## src/rtl/cache_control.sv

```systemverilog
// Sequencing controller for a two-way, 8-set L1 cache: per-set LRU plus the
// hit / write-back / allocate FSM. Optional perf counters via CACHE_PERF_CNT_EN.
module cache_control #(
  parameter int SETS  = 8,
  parameter int SET_W = 3
) (
  input  logic             clk,
  input  logic             reset_n,
  input  logic             mem_read,
  input  logic             mem_write,
  input  logic [SET_W-1:0] set,
  input  logic             hit0,
  input  logic             hit1,
  input  logic             dirty0,
  input  logic             dirty1,
  input  logic             pmem_resp,
  output logic             mem_resp,
  output logic             pmem_read,
  output logic             pmem_write,
  output logic             pmem_addr_sel,
  output logic             lru_in0,
  output logic             lru_in1,
  output logic             write_back,
  output logic             writemux_sel,
  output logic             datamux_sel,
  output logic             way_sel,
`ifdef CACHE_PERF_CNT_EN
  output logic [15:0]      hit_count,
  output logic [15:0]      miss_count,
`endif
  output logic [1:0]       fsm_state
);

  typedef enum logic [1:0] {
    IDLE       = 2'd0,
    HIT_CHECK  = 2'd1,
    WRITE_BACK = 2'd2,
    ALLOCATE   = 2'd3
  } state_t;

  state_t          state, state_next;
  logic [SETS-1:0] lru;
  logic            lru_we;
  logic            lru_val;
  logic            req;
  logic            hit;

  assign req       = mem_read | mem_write;
  assign hit       = hit0 | hit1;
  assign fsm_state = state;

  // Victim select is purely combinational from the current set index.
  assign lru_in0 = ~lru[set];
  assign lru_in1 =  lru[set];

  always_ff @(posedge clk or negedge reset_n) begin
    if (!reset_n) begin
      state <= IDLE;
      lru   <= '0;
    end else begin
      state <= state_next;
      if (lru_we) lru[set] <= lru_val;
    end
  end

  // Handshakes: CPU holds mem_read/mem_write until a one-cycle mem_resp;
  // pmem_read/pmem_write stay high until the cycle pmem_resp is seen.
  always_comb begin
    state_next    = state;
    mem_resp      = 1'b0;
    pmem_read     = 1'b0;
    pmem_write    = 1'b0;
    pmem_addr_sel = 1'b0;
    write_back    = 1'b0;
    writemux_sel  = 1'b0;
    datamux_sel   = 1'b0;
    way_sel       = 1'b0;
    lru_we        = 1'b0;
    lru_val       = 1'b0;
    unique case (state)
      IDLE: begin
        if (req) state_next = HIT_CHECK;
      end
      HIT_CHECK: begin
        if (!req) begin
          state_next = IDLE;
        end else if (hit) begin
          mem_resp   = 1'b1;
          way_sel    = ~hit0 & hit1;
          lru_we     = 1'b1;
          lru_val    = hit0;  // the way that did not hit becomes the victim
          if (mem_write) begin
            writemux_sel = 1'b1;
            datamux_sel  = 1'b1;
          end
          state_next = IDLE;
        end else if (dirty0 | dirty1) begin
          state_next = WRITE_BACK;
        end else begin
          state_next = ALLOCATE;
        end
      end
      WRITE_BACK: begin
        pmem_write    = 1'b1;
        pmem_addr_sel = 1'b1;
        if (pmem_resp) state_next = ALLOCATE;
      end
      ALLOCATE: begin
        pmem_read  = 1'b1;
        write_back = pmem_resp;
        if (pmem_resp) state_next = HIT_CHECK;
      end
      default: state_next = IDLE;
    endcase
  end

`ifdef CACHE_PERF_CNT_EN
  logic from_idle;
  logic count_hit;
  logic count_miss;

  // Only first-look hits count; the re-check after a refill is not a hit.
  assign count_hit  = (state == HIT_CHECK) && req && hit && from_idle;
  assign count_miss = (state == HIT_CHECK) && req && !hit;

  always_ff @(posedge clk or negedge reset_n) begin
    if (!reset_n) begin
      from_idle  <= 1'b0;
      hit_count  <= '0;
      miss_count <= '0;
    end else begin
      from_idle <= (state == IDLE);
      if (count_hit && hit_count != 16'hFFFF)   hit_count  <= hit_count + 16'd1;
      if (count_miss && miss_count != 16'hFFFF) miss_count <= miss_count + 16'd1;
    end
  end
`endif

endmodule

```

## config.mk

```make
export PLATFORM = asap7
export DESIGN_NAME = cache_control
export DESIGN_NICKNAME = d
export VERILOG_FILES = /design/src/rtl/cache_control.sv
export SDC_FILE = /design/constraint.sdc
export NUM_CORES = 1
export LEC_CHECK = 0
export BUFFER_PORTS_ARGS = -buffer_cell BUFx2_ASAP7_75t_R
export CAP_MARGIN = 40
export CORE_MARGIN = 2
export CORE_UTILIZATION = 45
export CORNER = BC
export CTS_BUF_LIST = BUFx16f_ASAP7_75t_R
export DETAILED_ROUTE_END_ITERATION = 8
export PLACE_DENSITY = 0.71
export SLEW_MARGIN = 0
export SYNTH_ARGS = -nofsm -noshare
export SYNTH_HDL_FRONTEND = slang
export SYNTH_SLANG_ARGS = --single-unit
```

## constraint.sdc

```tcl
# times in ps, capacitances in fF
create_clock -name clk -period 320 [get_ports clk]
set_input_delay 64 -clock clk [delete_from_list [all_inputs] [get_ports clk]]
set_output_delay 64 -clock clk [all_outputs]
set_load 0.5 [all_outputs]
```

# Yosys cells after proc, flatten, opt, wreduce, memory -nomap -nowiden
# Cells that the tools add are included.
[word_totals]
reg_bits = 10
in_bits = 12
word_cells = 47
output_inout_bits = 12
[classes]
n_lt_le_gt_ge = 2
eq_ne = 6
muxes = 28
n_bitwise = 6
reduce_logical = 3
[ops]
columns = ["op", "n"]
rows = [
  ["2-to-1 mux 1 bit", 19],
  ["2-to-1 mux 2 bit", 5],
  ["bitwise mux 8 bit", 1],
  ["one-hot mux 2 bit (4 select lines)", 1],
  ["!= test 2 bit, second input constant", 3],
  ["equality test 2 bit, second input constant", 2],
  ["less-than comparator 3 x 4 -> 1 bit, second input constant", 1],
  ["binary-select mux 1 bit (select 3 bit)", 1],
  ["demux 1 bit (select 3 bit)", 1],
  ["greater-or-equal comparator 3 x 1 -> 1 bit, second input constant", 1],
  ["OR 1 bit", 3],
  ["AND reduction 3 bit", 1],
  ["equality test 2 x 1 -> 1 bit, second input constant", 1],
  ["zero test 2 bit", 1],
  ["NOT 1 bit", 2],
  ["AND 1 bit", 1],
  ["logical AND 1 bit", 1],
]

# Depth between registers and ports, before layout
# Gate-level depths: netlist of the first run.
[logic_depth]
ltp_word = 5
mapped_depth = 5

# Least setup slack after synthesis of the first run
# OpenSTA, ideal clock, no wires.
[synth_timing]
kind = "in2out"
startpoint = "input port set[1]"
endpoint = "output port lru_in1"
required_ps = 256.0
t_arrival_ps = 163.6
setup_slack_ps = 92.4
n_path_buf = 1
stages = 5
cell_sequence = "BUFx3 -> INVx1 -> AND2x2 -> AO32x1 -> OR3x1"
[synth_between]
elab_chain_len = 2
[synth_lines]
columns = ["element", "line", "source"]
rows = [
  ["start, declared", "11", "input logic [SET_W-1:0] set,"],
  ["binary-select mux 1 bit (select 3 bit)", "54", "assign lru_in1 = lru[set];"],
  ["2-to-1 mux 1 bit (implied by the code)", "54", ""],
  ["end, declared", "22", "output logic lru_in1,"],
]
# Every way passes these cells. The select of a mux whose other input is x is not followed.

# Worst setup path after layout of the first run
# Ends and elaborated chain as after synthesis.

==> metrics.md, run 1 <==
| Metric | Value |
|---|---|
| Drt total wl | 248 µm |
| Final period utilization | 0.789 |
| Min Tclk post-route | 252 ps |
| Power Density | 23,300 nW/µm² |
| Outcome | complete, no violations |
| Most frequent cells in the layout | BUFx2 (23), DFFASRHQNx1 (10), TIEHIx1 (10) |
| Global-route wire length before repair | roughly 410 µm |
| Layout cell share with drive strength beyond 1 | 0.374 |
| Non-Filler Instances | approximately 150 |
| Initial Util | 0.493 |
| Asr flop ratio synth | 1.00 |
| Die area | around 80 µm² |
| CTS Hold Bufs | 0 |
| Via count | between 800 and 900 |
| Core Rows | 17 |
| NumNets Final | roughly 130 |
| Worst path arrival time | roughly 190 ps |
| Pre-CTS setup slack | 68.4 ps |
| Syn_area_per_cell | around 0.13 µm² |
| Kind of critical path | primary input to primary output |
| Sink Count | 10 |
| All-Layer GR Usage | 0.0402 |
| Cells after DPL | between 100 and 150 |
| Die X | 8.97 µm |
| Post-DRT Antenna Nets | 0 |
| Wire per inst | 1.66 µm |
| Synth Warn # | 1 |
| Max cap viols | 0 |
| TNS Setup | 0 ps |
| Yosys cell types | 31 |
| Worst setup EP type | primary output |
| Worst Tran Pin Value | 52.0 ps |
| Vias in the first global route | between 900 and 1,000 |
| Max Freq | roughly 4000 MHz |
| Reg clk slew, reported paths | around 6.1 ps |
| DRT Pass-1 Iters | 2 |
| Worst Slack Setup Final | approximately 68 ps |
| Final Max Slew Viols | 0 |
| Die height | 8.97 µm |
| Synth Register Bits | 10 |
| CTS tree | done |
| Remaining DRCs | 0 |
| Critical path startpoint category | primary input |
| Main synth FF type | DFFASRHQNx1 |
| P&R area growth vs syn | 30.1% |
| Worst Hold Class | primary input to async pin |
| Final hold vios | 0 |
| Antenna cells | 0 |
| RSZ-0062 raised after global routing | no |
| GR Overflow Total | 0 |
| H-tree depth | 1 |
| Hpwl dp | just over 200 µm |
| Overall Power | about 0.34 mW |
| I/O Pins | 24 |
| Clock Skew | roughly 0.81 ps |
| Largest net degree at the start of global routing | 11 |
| CTS buffer count | 3 |
| Commonest non-fill, non-tap cell in the layout | BUFx2 |
| Worst endpoint required time | approximately 260 ps |
| Sequential area share after synthesis | 0.341 |
| Insertion delay to the later sink of the worst-skew pair | between 20 and 30 ps |
| Core Area | around 23 µm² |
| GPL Wtd Cong | approximately 0.48 |
| Clock tree buffer depth | 2 |
| Worst-path fanout max | 9 |
| Postcts setup bufs | 0 |
| Post-CTS Resized | 0 |
| Port buffer count | 23 |
| Post-Synthesis Cells | 87 |
| Worst slew margin | 0.838 |
| Via density | 5.94 |
| Initial drt markers | 37 |
| Root buf cell | BUFx16f |
| Leak pwr | ~7.7 nW |
| Worst hold slack | ~38 ps |
| Synth Cell Area | between 10 and 15 µm² |
| Final setup vio count | 0 |
| Worst vdd ir | between 8 and 9 mV |
-- synth_stat cells, types with 3 or more instances --
cell type	count	area, µm²
OR3x1	7	0.612
AND3x1	3	0.262
AO32x1	4	0.467
AO21x1	3	0.262
NAND2x1	4	0.350
OAI21x1	4	0.467
INVx1	7	0.306
BUFx2	5	0.365
DFFASRHQNx1	10	3.79
NOR2x1	8	0.700
AND2x2	5	0.437
-- stage by stage --
| stage | instance area, µm² | utilization |
|---|---|---|
| detailed placement | 13.4 | 0.595 |
| CTS | 14.4 | 0.641 |
| floorplan | 11.5 | - |
| global route | 14.4 | 0.641 |
| global placement | 13.4 | 0.595 |
| finish | 14.4 | 0.641 |
-- power breakdown --
group          leakage [nW]  switching [mW]  internal, mW
Combinational          5.49          0.0543        0.0636
Clock                  1.01          0.0256        0.0862
Sequential             1.20          0.0251        0.0820
-- cell type report --
class                   instances  area (µm²)
fillers                       124        8.11
multi-input cells              59        6.11
flip-flops and latches         10        3.79
repair buffers                 23        1.68
well taps                      34       0.991
clock buffers                   3       0.962
tie cells                      10       0.437
inverters                       9       0.423
clock inverters                 1      0.0583
-- sequential cells by signal, summed over array words and instances, names as in the netlist --
register and cells:
lru 8, fsm_state 2
-- layer usage --
metal  vias up  part of all wire  wire length [µm]  GRT usage
M7           -                 0                 0          0
M6           0                 0                 0          0
M5           0             0.097                24     0.0241
M4          24             0.089                22     0.0191
M3          51              0.48               118     0.0774
M2         463              0.33                83     0.0767
M1         347                 -                 -          -
-- critical path, stage by stage --
cell	delay, ps
BUFx2	19
INVx1	19
AND2x2	23
AO32x1	26
OR3x1	21
BUFx2	13
-- kinds of logic after synthesis --
| family | share of synthesized area |
|---|---|
| and+or+nand+nor | 0.377 |
| AOI/OAI and AO/OA | 0.173 |
| buffers and inverters | 0.105 |
| DFF | 0.341 |
| other | 0.00394 |
-- worst paths after layout --
kind	from	end	cells past startpoint	slack [ps]
worst max-delay path	set[1]	lru_in1	6	68
worst min-delay path	reset_n	lru[5]$_DFFE_PN0P_	1	38
worst max register to register	fsm_state[1]$_DFFE_PN0P_	lru[4]$_DFFE_PN0P_	4	139
worst min register to register	lru[4]$_DFFE_PN0P_	lru[4]$_DFFE_PN0P_	1	39
max in group asynchronous	reset_n	fsm_state[0]$_DFFE_PN0P_	1	273
min in group clk	lru[4]$_DFFE_PN0P_	lru[4]$_DFFE_PN0P_	1	39
No activity file was read; power rests on OpenSTA's default activity.
==> run 2, diff against run 1 <==
PLACE_DENSITY = 0.74   (was 0.71)
clock period = 220 ps   (was 320 ps; I/O delays follow)
==> run 2 against run 1 <==
Routed wire length rose by 5.2%. Utilization is 0.78 points higher. Largest cell class unchanged. Sequential cell count is the same. First-iteration DRC count rose by 41%. Final cell count grew 1.3%. Sequential power is 45% higher. Critical path depth is 2 lower. Clock power grew 46%. Clock skew is 0.22 ps higher. Global-route usage about the same. Non-clock buffer count increased by 2.
==> metrics.md, run 2 (same netlist as run 1, synthesis figures left out) <==
| Metric | Value |
|---|---|
| Leak pwr | 7.83 nW (was 7.70 nW) |
| Commonest non-fill, non-tap cell in the layout | BUFx2 (unchanged) |
| Vias in the first global route | 869 (was 908) |
| Switch share | 0.313 (was 0.312) |
| Antenna cells | 0 (unchanged) |
| R2R cell count | 4 (unchanged) |
| NumNets Final | 130 (was 128) |
| CTS buffer count | 3 (unchanged) |
| Clock Skew | 1.03 ps (was 0.812 ps) |
| TNS Setup | 0 ps (unchanged) |
| Critical path startpoint category | register (was primary input) |
| P&R area growth vs syn | 31.6% (was 30.1%) |
| Clock tree buffer depth | 2 (unchanged) |
| Max Freq | around 4800 MHz |
| Die X | 8.97 µm (unchanged) |
| Final period utilization | 0.948 |
| Combinational share of power | 0.354 (was 0.350) |
| CTS tree | done (unchanged) |
| Worst endpoint required time | 176 ps (was 256 ps) |
| Worst slew margin | 0.847 (was 0.838) |
| RR Startpoint | fsm_state[1]$_DFFE_PN0P_ (unchanged) |
| Final setup vio count | 0 (unchanged) |
| Postcts setup bufs | 0 (unchanged) |
| Worst vdd ir | 13.9 mV (was 8.88 mV) |
| Clock share of power | 0.331 (was 0.332) |
| Final hold vios | 0 (unchanged) |
| Min Tclk post-route | between 200 and 250 ps |
| Global-route wire length before repair | 419 µm (was 413 µm) |
| Largest register by flop count | lru (unchanged) |
| FF-to-FF setup slack | 42 ps (was 139 ps) |
| Worst path arrival time | 165 ps (was 188 ps) |
| Outcome | complete, no violations (unchanged) |
| Via density | 6.18 (was 5.94) |
| Internal power | 0.338 mW (was 0.232 mW) |
| GR Overflow Total | 0 (unchanged) |
| Initial drt markers | 52 (was 37) |
| Kind of critical path | register to primary output (was primary input to primary output) |
| Final Max Slew Viols | 0 (unchanged) |
| I/O Pins | 24 (unchanged) |
| Worst-path fanout max | 7 (was 9) |
| Die area | 80.4 µm² (unchanged) |
| Worst Tran Pin Value | 49.0 ps (was 52.0 ps) |
| All-Layer GR Usage | 0.0405 (was 0.0402) |
| Most frequent cells in the layout | BUFx2 (23), DFFASRHQNx1 (10), TIEHIx1 (10) (unchanged) |
| Hpwl dp | 213 µm (was 205 µm) |
| DRT Pass-1 Iters | 3 (was 2) |
| Root buf cell | BUFx16f (unchanged) |
| Worst Hold Class | primary input to async pin (unchanged) |
| Worst Slack Setup Final | 11.5 ps (was 67.6 ps) |
| Largest register FFs | 8 (unchanged) |
| CTS Hold Bufs | 0 (unchanged) |
| Insertion delay to the later sink of the worst-skew pair | 28 ps (was 27 ps) |
| Layout cell share with drive strength beyond 1 | 0.385 (was 0.374) |
| Worst setup EP type | primary output (unchanged) |
| Core Area | 22.6 µm² (unchanged) |
| Largest net degree at the start of global routing | 11 (unchanged) |
| Sequential power share | 0.314 (was 0.318) |
| Remaining DRCs | 0 (unchanged) |
| Wire per inst | 1.73 µm (was 1.66 µm) |
| Sw Pwr | 0.154 mW (was 0.105 mW) |
| Core Rows | 17 (unchanged) |
| Post-CTS Resized | 0 (unchanged) |
| Drt total wl | 261 µm (was 248 µm) |
| Pre-CTS setup slack | 23.1 ps (was 68.4 ps) |
| Reg clk slew, reported paths | 7 ps (was 6 ps) |
| Post-DRT Antenna Nets | 0 (unchanged) |
| Via count | 933 (was 885) |
| Util after Layout | 0.648 (was 0.641) |
| Port buffer count | 23 (unchanged) |
| H-tree depth | 1 (unchanged) |
| Die height | 8.97 µm (unchanged) |
| Initial Util | 0.493 (unchanged) |
| Max cap viols | 0 (unchanged) |
| Sink Count | 10 (unchanged) |
| Power Density | 33,700 nW/µm² (was 23,300 nW/µm²) |
| R2r endpoint | lru[4]$_DFFE_PN0P_ (unchanged) |
| GPL Wtd Cong | 0.481 (was 0.480) |
| RSZ-0062 raised after global routing | no (unchanged) |
run 2: cell count changes in the layout (fill, tap and decap cells not counted), sizes merged:
cell	change
BUF	+2
run 2: power groups by stage:
stage	Sequential (mW)	Clock (mW)	Combinational, mW
global placement	0.155	0	0.174
CTS	0.155	0.165	0.176
finish	0.155	0.163	0.174
floorplan	0.139	0	0.154
detailed placement	0.156	0	0.175
global route	0.157	0.168	0.184
run 2: final cells by class:
type                    count  area (µm²)
clock buffers               3       0.962
repair buffers             25        1.85
multi-input cells          59        6.11
tie cells                  10       0.437
clock inverters             1      0.0583
well taps                  34       0.991
inverters                   9       0.423
flip-flops and latches     10        3.79
fillers                   126        7.93
run 2: how the worst max path moves through the flow:
stage | startpoint | to | slack, ps | depth (start not counted)
floorplan | set[1] | lru_in1 | 32 | 5
global placement | set[0] | lru_in1 | 24 | 6
detailed placement | set[1] | lru_in1 | 23 | 6
CTS | fsm_state[0]$_DFFE_PN0P_ | way_sel | 12 | 4
global route | fsm_state[0]$_DFFE_PN0P_ | way_sel | 7 | 4
finish | fsm_state[0]$_DFFE_PN0P_ | way_sel | 11 | 4
run 2: per-layer routing:
layer / up-vias / track usage / routed length, µm
M6: 0 / 0 / 0
M5: 0 / 0.0136 / 15
M7: - / 0 / 0
M2: 512 / 0.0794 / 92
M1: 351 / - / -
M4: 20 / 0.0191 / 19
M3: 50 / 0.0844 / 134
run 2: critical path: stages, from the launching register on:
cell and delay (ps):
DFFASRHQNx1 57, INVx2 17, AND3x1 29, AND3x1 20, BUFx2 13
run 2: through the flow:
step	instances	total power, mW	hold slack [ps]	instance area [µm²]
after floorplan	96	0.293	27.1	11.5
after global placement	147	0.329	37.8	13.6
after detailed placement	147	0.331	38.5	13.6
after CTS	151	0.496	18.3	14.6
after global routing	151	0.509	18.4	14.6
final	151	0.492	18.1	14.6
==> run 3, diff against run 2 <==
BUFFER_PORTS_ARGS = -buffer_cell BUFx4_ASAP7_75t_R   (was -buffer_cell BUFx2_ASAP7_75t_R)
==> run 3 against run 2 <==
Via count fell by 4.5%. Final cell count is 1.3% lower. Sequential cell count unchanged. Routed wire length shrank 3.1%. Hold slack improved by 1.5 ps. First-iteration DRC count fell by 46%. Sequential power is essentially flat. Maximum frequency decreased by 1.4%. Final area increased by 3.6%. Largest cell class unchanged. Highest routed layer unchanged.
==> metrics.md, run 3 (same netlist as run 1, synthesis figures left out) <==
| Metric | Value |
|---|---|
| Outcome | complete, no violations (unchanged) |
| Final period utilization | 0.961 (was 0.948) |
| Clock share of power | 0.311 (was 0.331) |
| Die area | 80.4 µm² (unchanged) |
| Die X | 8.97 µm (unchanged) |
| Sink Count | 10 (unchanged) |
| Pre-CTS setup slack | 13.2 ps (was 23.1 ps) |
| Worst endpoint required time | 176 ps (about the same) |
| Post-CTS Resized | 0 (unchanged) |
| DRT Pass-1 Iters | 3 (unchanged) |
| H-tree depth | 1 (unchanged) |
| Drt total wl | 253 µm (was 261 µm) |
| Wire per inst | 1.70 µm (was 1.73 µm) |
| Port buffer count | 23 (unchanged) |
| Final setup vio count | 0 (unchanged) |
| Reg clk slew, reported paths | 6 ps (was 7 ps) |
| Largest register by flop count | lru (unchanged) |
| Overall Power | 0.507 mW (was 0.492 mW) |
| Antenna cells | 0 (unchanged) |
| Min Tclk post-route | 211 ps (was 209 ps) |
| Sw Pwr | 0.149 mW (was 0.154 mW) |
| Max cap viols | 0 (unchanged) |
| Clock tree buffer depth | 2 (unchanged) |
| CTS tree | done (unchanged) |
| Combinational share of power | 0.384 (was 0.354) |
| Initial drt markers | 28 (was 52) |
| GR Overflow Total | 0 (unchanged) |
| CP delay by family, top | flip-flops (unchanged) |
| Switch share | 0.294 (was 0.313) |
| Worst slew margin | 0.846 (was 0.847) |
| Max Freq | 4730 MHz (was 4800 MHz) |
| Post-DRT Antenna Nets | 0 (unchanged) |
| Worst Tran Pin Value | 49.4 ps (was 49.0 ps) |
| Leak pwr | 8.47 nW (was 7.83 nW) |
| Fillcell total | 117 (was 126) |
| Worst setup EP type | primary output (unchanged) |
| Internal power | 0.358 mW (was 0.338 mW) |
| Slowest stage cell, crit path | DFFASRHQNx1 (unchanged) |
| Worst Path Buf+Inv | 2 (unchanged) |
| Largest net degree at the start of global routing | 11 (unchanged) |
| Commonest non-fill, non-tap cell in the layout | BUFx4 (was BUFx2) |
| Largest register FFs | 8 (unchanged) |
| NumNets Final | 129 (was 130) |
| Remaining DRCs | 0 (unchanged) |
| P&R area growth vs syn | 36.4% (was 31.6%) |
| TNS Setup | 0 ps (unchanged) |
| Worst-path fanout max | 7 (unchanged) |
| Insertion delay to the later sink of the worst-skew pair | 27 ps (was 28 ps) |
| Critical path startpoint category | register (unchanged) |
| Power Density | 33,500 nW/µm² (was 33,700 nW/µm²) |
| Die height | 8.97 µm (unchanged) |
| Kind of critical path | register to primary output (unchanged) |
| Worst Hold Class | primary input to async pin (unchanged) |
| Crit-path most repeated cell | AND3x1 (unchanged) |
| Cell-by-cell trace of the critical path | INVx2, AND3x1, AND3x1, BUFx4 (was INVx2, AND3x1, AND3x1, BUFx2) |
| Sequential power share | 0.305 (was 0.314) |
| RSZ-0062 raised after global routing | no (unchanged) |
| Root buf cell | BUFx16f (unchanged) |
| Via count | 891 (was 933) |
| Clock Skew | 0.583 ps (was 1.03 ps) |
| Final hold vios | 0 (unchanged) |
| CTS buffer count | 3 (unchanged) |
| Worst path arrival time | 167 ps (was 165 ps) |
| Most frequent cells in the layout | BUFx4 (23), DFFASRHQNx1 (10), TIEHIx1 (10) (was BUFx2 (23), DFFASRHQNx1 (10), TIEHIx1 (10)) |
| All-Layer GR Usage | 0.0400 (was 0.0405) |
| Final Max Slew Viols | 0 (unchanged) |
| Hpwl dp | 205 µm (was 213 µm) |
| Via density | 5.98 (was 6.18) |
| GPL Wtd Cong | 0.480 (was 0.481) |
| Global-route wire length before repair | 406 µm (was 419 µm) |
| Core Area | 22.6 µm² (unchanged) |
| Vias in the first global route | 863 (was 869) |
| I/O Pins | 24 (unchanged) |
| Slowest Stage Delay on Critical Path | 57 ps (about the same) |
| Postcts setup bufs | 0 (unchanged) |
| CTS Hold Bufs | 0 (unchanged) |
| Util after Layout | 0.672 (was 0.648) |
| Worst vdd ir | 14.0 mV (was 13.9 mV) |
| Worst Slack Setup Final | 8.60 ps (was 11.5 ps) |
| Layout cell share with drive strength beyond 1 | 0.374 (was 0.385) |
| Core Rows | 17 (unchanged) |
| Initial Util | 0.493 (unchanged) |
| Worst hold slack | 19.6 ps (was 18.1 ps) |
run 3: cell count changes in the layout (fill, tap and decap cells not counted), sizes merged:
cell	change
BUF	-1
INV	-1
run 3: path summary, 6_finish.rpt:
check	cells after the start	slack (ps)	startpoint	endpoint
worst max-delay path	4	9	fsm_state[0]$_DFFE_PN0P_	way_sel
worst min-delay path	1	20	reset_n	lru[2]$_DFFE_PN0P_
worst max register to register	4	41	fsm_state[1]$_DFFE_PN0P_	lru[4]$_DFFE_PN0P_
worst min register to register	1	38	lru[0]$_DFFE_PN0P_	lru[0]$_DFFE_PN0P_
max in group asynchronous	1	191	reset_n	lru[3]$_DFFE_PN0P_
min in group clk	1	38	lru[0]$_DFFE_PN0P_	lru[0]$_DFFE_PN0P_
run 3: power groups by stage:
stage                     clock, mW  combinational (mW)  sequential (mW)
final                         0.158               0.195            0.155
after global routing          0.162               0.205            0.158
after CTS                     0.158               0.197            0.155
after detailed placement          0               0.196            0.156
after global placement            0               0.195            0.155
after floorplan                   0               0.154            0.139
run 3: cell type report:
type | count | area, µm² | share of cell area
Clock buffer | 3 | 0.962 | 0.0635
Inverter | 9 | 0.423 | 0.0279
Multi-Input combinational cell | 59 | 6.11 | 0.403
Sequential cell | 10 | 3.79 | 0.250
Tap cell | 34 | 0.991 | 0.0654
Tie cell | 10 | 0.437 | 0.0289
Timing Repair Buffer | 24 | 2.43 | 0.161
run 3: through the flow:
step	instance area [µm²]	instances
CTS	15.1	149
finish	15.1	149
detailed placement	14.2	146
global route	15.1	149
global placement	14.2	146
floorplan	11.5	96
run 3: per-layer routing:
layer	track usage	vias up	routed length, µm
M1	-	348	-
M2	0.0780	460	87
M3	0.0813	62	125
M4	0.0196	21	25
M5	0.0157	0	14
M6	0	0	0
M7	0	-	0
